==> config.mk <==
export PLATFORM = ihp-sg13g2
export DESIGN_NAME = cdb_arbiter
export DESIGN_NICKNAME = d
export VERILOG_FILES = /design/src/rtl/cdb_arbiter.sv
export SDC_FILE = /design/constraint.sdc
export NUM_CORES = 1
export LEC_CHECK = 0
export BUFFER_PORTS_ARGS = -buffer_cell sg13g2_buf_2
export CELL_PAD_IN_SITES_DETAIL_PLACEMENT = 1
export CELL_PAD_IN_SITES_GLOBAL_PLACEMENT = 2
export CORE_MARGIN = 17
export CORE_UTILIZATION = 47
export CTS_BUF_LIST = sg13g2_buf_8
export DETAILED_ROUTE_END_ITERATION = 7
export PLACE_DENSITY = 0.95
export SYNTH_ARGS = -nofsm -noshare
export SYNTH_HDL_FRONTEND = slang
export SYNTH_SLANG_ARGS = --single-unit
==> constraint.sdc <==
create_clock -name clk -period 1.65 [get_ports clk]
set_input_delay 0.2475 -clock clk [delete_from_list [all_inputs] [get_ports clk]]
set_output_delay 0.2475 -clock clk [all_outputs]
set_load 0.03 [all_outputs]
==> src/rtl/cdb_arbiter.sv <==
// cdb_arbiter: per-FU result FIFOs feeding one registered common-data-bus broadcast per cycle.
// Define CDB_ARB_RR_EN for round-robin arbitration; otherwise fixed priority with FU0 highest.
module cdb_arbiter #(
    parameter int N_FU          = 3,
    parameter int FIFO_DEPTH    = 2,
    parameter int ROB_IDX_WIDTH = 5
) (
    input  logic                            clk,
    input  logic                            rst,
    input  logic                            flush,
    input  logic [N_FU-1:0]                 fu_valid,
    input  logic [N_FU*32-1:0]              fu_data,
    input  logic [N_FU*5-1:0]               fu_rd_addr,
    input  logic [N_FU*ROB_IDX_WIDTH-1:0]   fu_rob_idx,
    input  logic [N_FU-1:0]                 fu_regf_we,
    output logic [N_FU-1:0]                 fu_ready,
    output logic                            cdb_valid,
    output logic [31:0]                     cdb_data,
    output logic [4:0]                      cdb_rd_addr,
    output logic [ROB_IDX_WIDTH-1:0]        cdb_rob_idx,
    output logic                            cdb_regf_we
);

    localparam int PTR_W = $clog2(FIFO_DEPTH);
    localparam int CNT_W = PTR_W + 1;
    localparam int IDX_W = (N_FU > 1) ? $clog2(N_FU) : 1;
    localparam int ENT_W = 1 + ROB_IDX_WIDTH + 5 + 32;
    localparam logic [CNT_W-1:0] FULL_CNT = CNT_W'(FIFO_DEPTH);

    // Entry layout: {regf_we, rob_idx, rd_addr, data}
    logic [ENT_W-1:0] mem      [N_FU][FIFO_DEPTH];
    logic [ENT_W-1:0] entry_in [N_FU];
    logic [PTR_W-1:0] rd_ptr   [N_FU];
    logic [PTR_W-1:0] wr_ptr   [N_FU];
    logic [CNT_W-1:0] count    [N_FU];

    logic [N_FU-1:0]  req;
    logic [N_FU-1:0]  push;
    logic [N_FU-1:0]  pop;
    logic             grant_valid;
    logic [IDX_W-1:0] grant_idx;
    logic [ENT_W-1:0] head;
    logic             any_req;
    logic [IDX_W-1:0] any_idx;

`ifdef CDB_ARB_RR_EN
    localparam logic [IDX_W-1:0] LAST_IDX = IDX_W'(N_FU - 1);
    logic [IDX_W-1:0] rr_ptr;
    logic             hi_req;
    logic [IDX_W-1:0] hi_idx;
`endif

    // Ready reflects registered occupancy only, so a same-cycle pop never frees space.
    always_comb begin
        fu_ready = '0;
        req      = '0;
        push     = '0;
        for (int i = 0; i < N_FU; i++) begin
            fu_ready[i] = (count[i] < FULL_CNT);
            req[i]      = (count[i] != '0);
            push[i]     = fu_valid[i] & fu_ready[i];
            entry_in[i] = {fu_regf_we[i],
                           fu_rob_idx[i*ROB_IDX_WIDTH +: ROB_IDX_WIDTH],
                           fu_rd_addr[i*5 +: 5],
                           fu_data[i*32 +: 32]};
        end
    end

    // Descending scan: the last hit is the lowest qualifying index.
    always_comb begin
        any_req = 1'b0;
        any_idx = '0;
`ifdef CDB_ARB_RR_EN
        hi_req  = 1'b0;
        hi_idx  = '0;
`endif
        for (int i = N_FU - 1; i >= 0; i--) begin
            if (req[i]) begin
                any_req = 1'b1;
                any_idx = IDX_W'(i);
            end
`ifdef CDB_ARB_RR_EN
            if (req[i] && (IDX_W'(i) >= rr_ptr)) begin
                hi_req = 1'b1;
                hi_idx = IDX_W'(i);
            end
`endif
        end
        grant_valid = any_req;
`ifdef CDB_ARB_RR_EN
        grant_idx   = hi_req ? hi_idx : any_idx;
`else
        grant_idx   = any_idx;
`endif
    end

    always_comb begin
        pop  = '0;
        head = '0;
        for (int i = 0; i < N_FU; i++) begin
            if (grant_valid && (grant_idx == IDX_W'(i))) begin
                pop[i] = 1'b1;
                head   = mem[i][rd_ptr[i]];
            end
        end
    end

    always_ff @(posedge clk) begin
        for (int i = 0; i < N_FU; i++) begin
            if (rst || flush) begin
                rd_ptr[i] <= '0;
                wr_ptr[i] <= '0;
                count[i]  <= '0;
            end else begin
                if (push[i])
                    wr_ptr[i] <= wr_ptr[i] + 1'b1;
                if (pop[i])
                    rd_ptr[i] <= rd_ptr[i] + 1'b1;
                if (push[i] && !pop[i])
                    count[i] <= count[i] + 1'b1;
                else if (!push[i] && pop[i])
                    count[i] <= count[i] - 1'b1;
            end
        end
    end

    always_ff @(posedge clk) begin
        for (int i = 0; i < N_FU; i++) begin
            if (!rst && !flush && push[i])
                mem[i][wr_ptr[i]] <= entry_in[i];
        end
    end

    // Write enable is dropped on idle cycles so consumers ignoring cdb_valid never double-write.
    always_ff @(posedge clk) begin
        if (rst || flush) begin
            cdb_valid   <= 1'b0;
            cdb_data    <= '0;
            cdb_rd_addr <= '0;
            cdb_rob_idx <= '0;
            cdb_regf_we <= 1'b0;
`ifdef CDB_ARB_RR_EN
            rr_ptr      <= '0;
`endif
        end else begin
            cdb_valid   <= grant_valid;
            cdb_regf_we <= grant_valid & head[ENT_W-1] & (head[36:32] != 5'd0);
            if (grant_valid) begin
                cdb_data    <= head[31:0];
                cdb_rd_addr <= head[36:32];
                cdb_rob_idx <= head[37 +: ROB_IDX_WIDTH];
`ifdef CDB_ARB_RR_EN
                rr_ptr      <= (grant_idx == LAST_IDX) ? '0 : grant_idx + 1'b1;
`endif
            end
        end
    end

endmodule

Word level (Yosys, flattened, before mapping)
Memory sizes are Yosys's and may differ from the RTL's.
Index checks and enable logic that the tools add are counted.
Storage, ports and cells
  flip-flop bits (word level): 44
  bits in writable memories: 270
  bits of input ports: 135
  output and inout port bits: 47
  word-level logic and storage cells: 174
  memories: 4
Cells by class
  $add $sub $neg: 12
  magnitude comparators: 12
  equality and inequality tests: 2
  multiplexer cells: 86
  bitwise operators: 23
  reductions and logical operators: 30
Memory list
  mem: depth 3, bits a word 86, read ports 3, clocked after Yosys merged registers in 0, wr ports 3, line 31  | logic [ENT_W-1:0] mem [N_FU][FIFO_DEPTH];
  count: depth 3, bits a word 2, read ports 3, clocked after Yosys merged registers in 0, wr ports 3, line 35  | logic [CNT_W-1:0] count [N_FU];
  rd_ptr: depth 3, bits a word 1, read ports 3, clocked after Yosys merged registers in 0, wr ports 3, line 33  | logic [PTR_W-1:0] rd_ptr [N_FU];
  wr_ptr: depth 3, bits a word 1, read ports 3, clocked after Yosys merged registers in 0, wr ports 3, line 34  | logic [PTR_W-1:0] wr_ptr [N_FU];
Operator list (count)
  43-bit two-way mux: 15
  86-bit two-way mux: 3
  43-bit demux with 1-bit select: 3
  1-bit two-way mux: 56
  2-bit two-way mux: 9
  1-bit logical AND: 16
  2-bit >= comparator, second input constant: 6
  1-bit inverter with 2-bit output: 6
  1-bit bitwise OR: 12
  1-bit zero test: 8
  1-bit adder, second input constant: 6
  2-bit by 1-bit adder with 2-bit output, second input constant: 3
  2-bit by 1-bit less-than comparator with 1-bit output, second input constant: 3
  2-bit less-than comparator, second input constant: 3
  2-bit nonzero test: 3
  2-bit by 1-bit subtractor with 2-bit output, second input constant: 3
  1-bit AND: 5
  5-bit nonzero test: 1
  2-bit by 1-bit == test with 1-bit output, second input constant: 1
  2-bit == test, second input constant: 1
  2-bit zero test: 1
  1-bit logical OR: 1

Logic depth before layout (Yosys ltp)
Gate-level depths: netlist of the first run.
  word-level depth: 14
  depth in mapped cells: 8
  gate-level depth less buffers: 5

Worst setup path after synthesis of the first run
Ideal clock, no wire load.
  kind: flip-flop to flip-flop
  start point: memory count[0][1] (netlist bit)
  end point: memory mem[0][43] (netlist bit)
  library setup time: 0.122 ns
  arrival: 1.029 ns
  required time: 1.528 ns
  path slack: 0.499 ns
  stages on the path, launching flop included: 8
  period minus slack after synthesis: 1.151 ns
  cells stage by stage: dfrbpq_1 buf_8 inv_1 nand2_1 nor3_1 buf_1 buf_2 mux2_1
RTL lines (line)
  from (decl): 35
  to (decl): 31

==> impl_metrics.json, run 1 <==
{
  "area_growth_pct": 21.22,
  "critPathCaptureType": "flip-flop",
  "cts_tree": "done",
  "p_int_mw": 15.44,
  "clockPowerShare": 0.219,
  "ys.flop_type": "dfrbpq_1",
  "yosysSeqAreaShare": 0.6070,
  "root_buffer": "buf_8",
  "hpwl_um": 40570,
  "final-hold-violation-count": 0,
  "power_leakage_nw": 1411,
  "syn_area_mm2": 0.02534,
  "switchingPower_mw": 3.161,
  "vias": 8984,
  "post-place-ws_ns": 0.06967,
  "stdcell_count": 1632,
  "hold_buffers": 0,
  "clk-insertion-delay-late_ns": 0.28,
  "drt_iter0_markers": 375,
  "maxCapViolCount": 0,
  "fp.dieW_um": 266.2,
  "wl_per_cell_um": 31.20,
  "status": "complete, no violations",
  "die-area_mm2": 0.07086,
  "antenna_found_initial": 0,
  "hold_path_class": "in2reg",
  "ant_nets": 0,
  "worst_pin_slew_ns": 0.2799,
  "cts.clk_slew.worst_paths_ns": 0.04,
  "power_density_mw_per_mm2": 605.6,
  "dr.pass1.iters": 4,
  "synth_top_area_frac": 0.6070,
  "setup_slack_ns": 0.1374,
  "place.gp.congestion": 0.5114,
  "maxSlewHeadroom": 0.8884,
  "yosysTopAreaCell": "dfrbpq_1",
  "rsz0062_at_grt": "false",
  "taps": 0,
  "cts.sinks": 314,
  "synth_common_cells": "mux2_1 (345), dfrbpq_1 (314), a21oi_1 (89), nand2_1 (87), nand2b_1 (44)",
  "syn_inst": 1054,
  "setup.worst_path.class": "reg2reg",
  "die_h_um": 266.2,
  "crit_slowest_cell": "nor4_2",
  "avgSynthCellArea_um2": 24.04,
  "ys_types": 27,
  "portBuffers": 181,
  "finalCriticalPeriod_ns": 1.513,
  "layout-drive-gt1-share": 0.1648,
  "p_total_mw": 18.60,
  "htreeDepth": 3,
  "fin_setup_tns_ns": 0,
  "required_ns": 1.81,
  "grt_pass1_vias": 10240,
  "fillers": 3137,
  "pwr-share-comb": 0.105,
  "postCtsSetupBuffers": 0,
  "crit_path_cell_trace": "nor4_2 > and2_2 > buf_2 > buf_1 > a221oi_1 > a21oi_1",
  "p_seq_frac": 0.677,
  "whs_ns": 0.1571,
  "core-area_mm2": 0.05258,
  "grtUsageTotal": 0.09397,
  "ir_worst_vdd_v": 0.006977,
  "dp_cells": 1582,
  "synth_seq_cells": 314,
  "synthTopCellsByArea": "dfrbpq_1 (61%), mux2_1 (25%), a21oi_1 (3.2%)",
  "nNetsFinal": 1768,
  "finalSetupViolations": 0,
  "critical_path_arrival_ns": 1.67,
  "cp_top_family": "simple AND/OR/NAND/NOR gates",
  "via_per_inst": 5.505,
  "grt_max_degree": 9,
  "switching_share": 0.1699,
  "antennaDiodeCount": 0,
  "cts_buffer_depth": 3,
  "crit_buf_inv": 2,
  "drv_slew": 0,
  "ys_warn_count": 2,
  "start_util": 0.4819,
  "routed_wirelength_um": 50920,
  "fmax_mhz": 661.1,
  "grt_pass1_wl_um": 76730,
  "io-pin-count": 182,
  "synth_most_common_cell": "mux2_1",
  "period_share": 0.9167,
  "start_kind": "flip-flop",
  "rows": 60,
  "grt.overflow.total": 0,
  "fin_skew_ns": 0.008428,
  "slowest_delay_ns": 0.28,
  "fanout_violations": 0,
  "route.detailed.drc": 0,
  "crit_fanout": 8,
  "numCtsBuffers": 49
}
-- path summary, 6_finish.rpt --
check	startpoint	end	slack (ns)	cells after the start
max	count[0][1]$_DFFE_PP_	cdb_data[20]$_SDFFE_PP0P_	0.14	6
min	fu_data[9]	mem[0][9]$_DFFE_PP_	0.16	2
max reg2reg	count[0][1]$_DFFE_PP_	cdb_data[20]$_SDFFE_PP0P_	0.14	6
min reg2reg	cdb_rob_idx[2]$_SDFFE_PP0P_	cdb_rob_idx[2]$_SDFFE_PP0P_	0.30	2
-- routing by layer --
layer,track usage,wire length [um]
Metal3,0.1467,21690
Metal4,0,485
Metal2,0.2383,28740
Metal5,0,0
-- power by group through the flow --
stage                     registers, mW  clock network, mW  logic, mW
after floorplan                    12.5                  0       1.38
after global placement             12.6                  0       1.86
after detailed placement           12.7                  0       1.93
after CTS                          12.6               4.11       1.95
after global routing               12.7               4.37       2.15
final                              12.6               4.07       1.94
-- worst register-to-register path: stages, from the launching register on --
cell      delay [ns]
dfrbpq_1        0.24
nor4_2          0.28
and2_2          0.24
buf_2           0.18
buf_1           0.22
a221oi_1        0.14
a21oi_1         0.10
-- flip-flops by register name (all words and copies together) (netlist names) --
signal,flops
cdb_rob_idx,5
cdb_rd_addr,5
count,6
rd_ptr,3
wr_ptr,3
cdb_regf_we,1
cdb_data,32
cdb_valid,1
mem,258
-- through the flow --
step	utilization	cell area, um^2
floorplan	-	27610
global placement	0.5617	29530
detailed placement	0.5617	29530
CTS	0.5840	30710
global route	0.5842	30720
finish	0.5842	30720
-- cell usage in the layout, fill, tap and decap left out --
| cell | n |
|---|---|
| nand2_1 | 87 |
| mux2_1 | 345 |
| nor4_2 | 1 |
| or2_1 | 4 |
| nor2_2 | 1 |
| and3_1 | 1 |
| nor2b_1 | 2 |
| nand2b_1 | 44 |
| buf_1 | 81 |
| and4_1 | 1 |
| buf_2 | 200 |
| buf_8 | 54 |
| xor2_1 | 1 |
| inv_8 | 1 |
| a221oi_1 | 43 |
| inv_1 | 5 |
| nor3_1 | 2 |
| o21ai_1 | 3 |
| nor2_1 | 12 |
| and2_1 | 2 |
| nor4_1 | 1 |
| a22oi_1 | 1 |
| a21oi_1 | 89 |
| nor3_2 | 1 |
| xnor2_1 | 7 |
| dfrbpq_1 | 314 |
| and2_2 | 1 |
| buf_4 | 10 |
| nand3_1 | 4 |
| tiehi | 314 |
-- layout make-up --
class                   count  area (um^2)  area share
flip-flops and latches    314        15380      0.5008
multi-input cells         653         9188      0.2991
repair buffers            296         2665     0.08677
tie cells                 314         2279     0.07419
clock buffers              49         1156     0.03763
inverters                   5        27.22   0.0008861
clock inverters             1        18.14   0.0005907
-- cell families after synthesis --
logic type | count (synthesis) | share of synthesized area
compound gates | 136 | 0.05800
simple gates | 164 | 0.05263
other cells | 1 | 0.0002864
xor+xnor | 8 | 0.004583
buf+inv | 86 | 0.03043
flops | 314 | 0.6070
mux | 345 | 0.2470
-- what timing repair did --
item	in CTS	in global routing
resized for setup	0	2
setup endpoints to repair	0	16
endpoints found under the hold margin	0	0
No activity file was read; power rests on OpenSTA's default activity.
==> run 2: changes to the inputs <==
- GPL_TIMING_DRIVEN: default -> 0
==> run 2 against run 1 <==
Total power grew 0.57%. Maximum frequency down 1.9%. Clock power is essentially flat. Critical path depth increased by 3. Count of clock-buffer cells in the layout stayed put. Cell area increased by 0.90%. Clock skew increased by 0.00081 ns. Worst setup slack got worse by 0.030 ns. Via count increased by 4.3%. Core utilization rose by 0.52 points. Sequential power is essentially flat. Combinational power up 4%.
==> impl_metrics.json, run 2 (synthesis gave the netlist of run 1 again) <==
{
  "cts_buffer_depth": 3,
  "io-pin-count": 182,
  "fillers": 3167,
  "setup_slack_ns": 0.1073,
  "period_share": 0.9350,
  "nNetsFinal": 1802,
  "fmax_mhz": 648.2,
  "rows": 60,
  "die-area_mm2": 0.07086,
  "power_density_mw_per_mm2": 603.7,
  "final_common_cell": "mux2_1",
  "fin_skew_ns": 0.009234,
  "hpwl_um": 44990,
  "fanout_violations": 0,
  "core-area_mm2": 0.05258,
  "place.gp.congestion": 0.5078,
  "dr.pass1.iters": 4,
  "status": "complete, no violations",
  "ff_latch_area_mm2": 0.01538,
  "antenna_found_initial": 0,
  "min_path_cells": 2,
  "htreeDepth": 3,
  "regToRegSetupSlack_ns": 0.11,
  "clk-insertion-delay-late_ns": 0.29,
  "taps": 0,
  "rsz0062_at_grt": "false",
  "drt_iter0_markers": 515,
  "final-hold-violation-count": 0,
  "rr_startpoint": "count[0][1]$_DFFE_PP_",
  "power_leakage_nw": 1392,
  "grt.overflow.total": 0,
  "hold_buffers": 0,
  "critPathCaptureType": "flip-flop",
  "min_to": "mem[0][232]$_DFFE_PP_",
  "grt_pass1_vias": 10480,
  "finalSetupViolations": 0,
  "worst_pin_slew_ns": 0.3380,
  "antennaDiodeCount": 0,
  "crit_fanout": 8,
  "r2r-end": "cdb_regf_we$_SDFF_PP0_",
  "maxCapViolCount": 0,
  "setup.worst_path.class": "reg2reg",
  "layout-drive-gt1-share": 0.1831,
  "grt_max_degree": 9,
  "ant_nets": 0,
  "portBuffers": 181,
  "root_buffer": "buf_8",
  "wl_per_cell_um": 34.06,
  "grt_pass1_wl_um": 83430,
  "grtUsageTotal": 0.1044,
  "vias": 9372,
  "cts.sinks": 314,
  "cts_tree": "done",
  "whs_ns": 0.1606,
  "start_kind": "flip-flop",
  "stdcell_count": 1666,
  "multi_input_comb_area_mm2": 0.009185,
  "fin_setup_tns_ns": 0,
  "die_h_um": 266.2,
  "most-common-layout-cells": "mux2_1 (345), dfrbpq_1 (314), tiehi (314)",
  "via_per_inst": 5.625,
  "critical_path_arrival_ns": 1.65,
  "hold_path_class": "in2reg",
  "start_util": 0.4819,
  "r2r_cells": 9,
  "required_ns": 1.76,
  "drv_slew": 0,
  "largest_reg_flops": 258,
  "numCtsBuffers": 49,
  "cts.clk_slew.worst_paths_ns": 0.03,
  "ir_worst_vdd_v": 0.009514,
  "maxSlewHeadroom": 0.8652,
  "finalCriticalPeriod_ns": 1.543,
  "area_growth_pct": 22.30,
  "fp.dieW_um": 266.2,
  "p_total_mw": 18.71,
  "post-place-ws_ns": -0.2020,
  "dp_cells": 1612,
  "route.detailed.drc": 0,
  "hp-start": "fu_data[81]",
  "routed_wirelength_um": 56750
}
-- run 2: worst max-delay path, stage by stage (launching register included) --
cell      delay, ns
dfrbpq_1       0.18
buf_8          0.08
nor4_2         0.13
buf_2          0.13
and2_1         0.12
buf_8          0.11
buf_8          0.08
buf_2          0.15
a221oi_1       0.14
a221oi_1       0.24
-- run 2: where the power goes --
group	switching [mW]	internal, mW
clock	1.90	2.20
combinational	0.851	1.16
sequential	0.498	12.1
total	3.25	15.5
-- run 2: metal layers --
layer,track usage,wire length (um),vias to the layer above
Metal5,0,6,-
Metal4,0,613,2
Metal3,0.1608,24240,93
Metal2,0.2673,31890,4346
Metal1,-,-,4931
-- run 2: timing repair --
action                                  CTS  global route
endpoints found under the setup margin   46            74
resized for setup                        12            14
endpoints found under the hold margin     0             0
setup buffers                             0             4
pin swaps                                 1             3
-- run 2: layout make-up --
class	instances	share of cell area
Buffer	81	0.02412
Clock buffer	49	0.03729
Clock inverter	1	0.0005854
Inverter	5	0.0008782
Multi-Input combinational cell	653	0.2964
Sequential cell	314	0.4963
Tie cell	314	0.07353
Timing Repair Buffer	249	0.07090
-- run 2: how the worst max path moves through the flow --
stage | cells past startpoint | from | endpoint
floorplan | 7 | count[0][1]$_DFFE_PP_ | mem[0][43]$_DFFE_PP_
CTS | 8 | count[0][1]$_DFFE_PP_ | cdb_regf_we$_SDFF_PP0_
global placement | 5 | rd_ptr[1]$_DFFE_PP_ | cdb_data[21]$_SDFFE_PP0P_
global route | 8 | count[1][1]$_DFFE_PP_ | mem[0][152]$_DFFE_PP_
finish | 9 | count[0][1]$_DFFE_PP_ | cdb_regf_we$_SDFF_PP0_
detailed placement | 11 | rd_ptr[0]$_DFFE_PP_ | cdb_data[3]$_SDFFE_PP0P_
-- run 2: through the flow --
stage	util	instance area, um^2
final	0.5894	30990
after detailed placement	0.5652	29720
after CTS	0.5879	30910
after global routing	0.5894	30990
after floorplan	-	27610
after global placement	0.5563	29250
==> run 3: changes to the inputs <==
- CORE_UTILIZATION: 47 -> 43
- GPL_ROUTABILITY_DRIVEN: default -> 0
- PLACE_DENSITY: 0.95 -> 0.91
- clock period: 1.65 -> 1.6 ns (I/O delays scaled with it)
==> run 3 against run 2 <==
Largest cell class unchanged. Critical path depth fell by 1. Sequential share of layout area fell by 0.14 points. Maximum frequency rose by 4.4%. Combinational power is 2% higher. Via count fell by 2.1%. Register-to-register slack better by 0.02 ns.
==> impl_metrics.json, run 3 (synthesis gave the netlist of run 1 again) <==
{
  "ant_nets": 0,
  "power_density_mw_per_mm2": 621.3,
  "hold_path_class": "in2reg",
  "p_total_mw": 19.31,
  "crit_fanout": 8,
  "core-area_mm2": 0.05773,
  "grt_max_degree": 9,
  "fin_skew_ns": 0.008356,
  "area_growth_pct": 22.64,
  "most-common-layout-cells": "mux2_1 (345), dfrbpq_1 (314), tiehi (314)",
  "nNetsFinal": 1803,
  "period_share": 0.9236,
  "vias": 9179,
  "die_h_um": 276.8,
  "grt_pass1_vias": 10500,
  "route.detailed.drc": 0,
  "grt_pass1_wl_um": 84090,
  "io-pin-count": 182,
  "largest_reg_flops": 258,
  "cts.sinks": 314,
  "setup.worst_path.class": "reg2reg",
  "final-hold-violation-count": 0,
  "final_common_cell": "mux2_1",
  "finalCriticalPeriod_ns": 1.478,
  "power_leakage_nw": 1711,
  "via_per_inst": 5.506,
  "layout-drive-gt1-share": 0.1896,
  "start_kind": "flip-flop",
  "maxSlewHeadroom": 0.8577,
  "fillers": 3560,
  "rows": 63,
  "hold_buffers": 0,
  "root_buffer": "buf_8",
  "worst_pin_slew_ns": 0.3567,
  "critPathCaptureType": "flip-flop",
  "cts_buffer_depth": 3,
  "drt_iter0_markers": 299,
  "drv_slew": 0,
  "grtUsageTotal": 0.09790,
  "fp.dieW_um": 276.8,
  "antennaDiodeCount": 0,
  "routed_wirelength_um": 57610,
  "ff_latch_area_mm2": 0.01538,
  "finalSetupViolations": 0,
  "portBuffers": 181,
  "antenna_found_initial": 0,
  "maxCapViolCount": 0,
  "grt.overflow.total": 0,
  "fmax_mhz": 676.7,
  "fanout_violations": 0,
  "fin_setup_tns_ns": 0,
  "ir_worst_vdd_v": 0.009427,
  "numCtsBuffers": 49,
  "critical_path_arrival_ns": 1.65,
  "hpwl_um": 45580,
  "cts_tree": "done",
  "whs_ns": 0.1395,
  "start_util": 0.4390,
  "taps": 0,
  "wl_per_cell_um": 34.56,
  "required_ns": 1.77,
  "status": "complete, no violations",
  "fin_util": 0.5384,
  "multi_input_comb_area_mm2": 0.009201,
  "die-area_mm2": 0.07659,
  "clk-insertion-delay-late_ns": 0.30,
  "dr.pass1.iters": 4,
  "htreeDepth": 3,
  "cts.clk_slew.worst_paths_ns": 0.03
}
## run 3: cell count changes in the layout (fill, tap and decap cells not counted), sizes merged
cell,before,now
buf,379,380
## run 3: final cells by class
class / count / area share
plain buffers: 81 / 0.02464
clock buffers: 49 / 0.03719
clock inverters: 1 / 0.0005838
inverters: 5 / 0.0008758
multi-input cells: 653 / 0.2961
flip-flops and latches: 314 / 0.4950
tie cells: 314 / 0.07333
repair buffers: 250 / 0.07234
## run 3: path summary, 6_finish.rpt
check | from | end | slack [ns] | cells past startpoint
max | count[1][1]$_DFFE_PP_ | mem[0][152]$_DFFE_PP_ | 0.12 | 8
min | fu_valid[1] | count[1][1]$_DFFE_PP_ | 0.14 | 3
max reg2reg | count[1][1]$_DFFE_PP_ | mem[0][152]$_DFFE_PP_ | 0.12 | 8
min reg2reg | cdb_data[30]$_SDFFE_PP0P_ | cdb_data[30]$_SDFFE_PP0P_ | 0.30 | 2
## run 3: timing repair
| item | CTS | global route |
|---|---|---|
| resized for setup | 18 | 28 |
| endpoints found under the setup margin | 54 | 106 |
| pin swaps | 1 | 3 |
| cloned | 0 | 0 |
| setup buffers | 1 | 4 |
## run 3: report_power, final
| part | switching, mW | total [mW] | internal, mW |
|---|---|---|---|
| clock | 1.99 | 4.27 | 2.27 |
| sequential | 0.502 | 13.0 | 12.5 |
| combinational | 0.864 | 2.07 | 1.21 |
## run 3: stage by stage
stage | cell area [um^2] | instances | setup slack, ns
floorplan | 27610 | 1367 | 0.4491
global placement | 29250 | 1548 | -0.02067
detailed placement | 29720 | 1612 | -0.3533
CTS | 30950 | 1663 | 0.0009454
global route | 31080 | 1667 | -0.00008105
finish | 31080 | 1667 | 0.1223
## run 3: routing by layer
| layer | wire [um] | GRT usage |
|---|---|---|
| Metal5 | 0 | 0 |
| Metal4 | 457 | 0.0008416 |
| Metal3 | 24880 | 0.1545 |
| Metal2 | 32270 | 0.2455 |
## run 3: critical path, stage by stage (launching register included)
cell and delay [ns]:
dfrbpq_1 0.17, buf_4 0.08, nor2b_1 0.18, nand2_1 0.11
nor2_1 0.07, buf_2 0.18, buf_2 0.16, buf_2 0.20
mux2_1 0.21
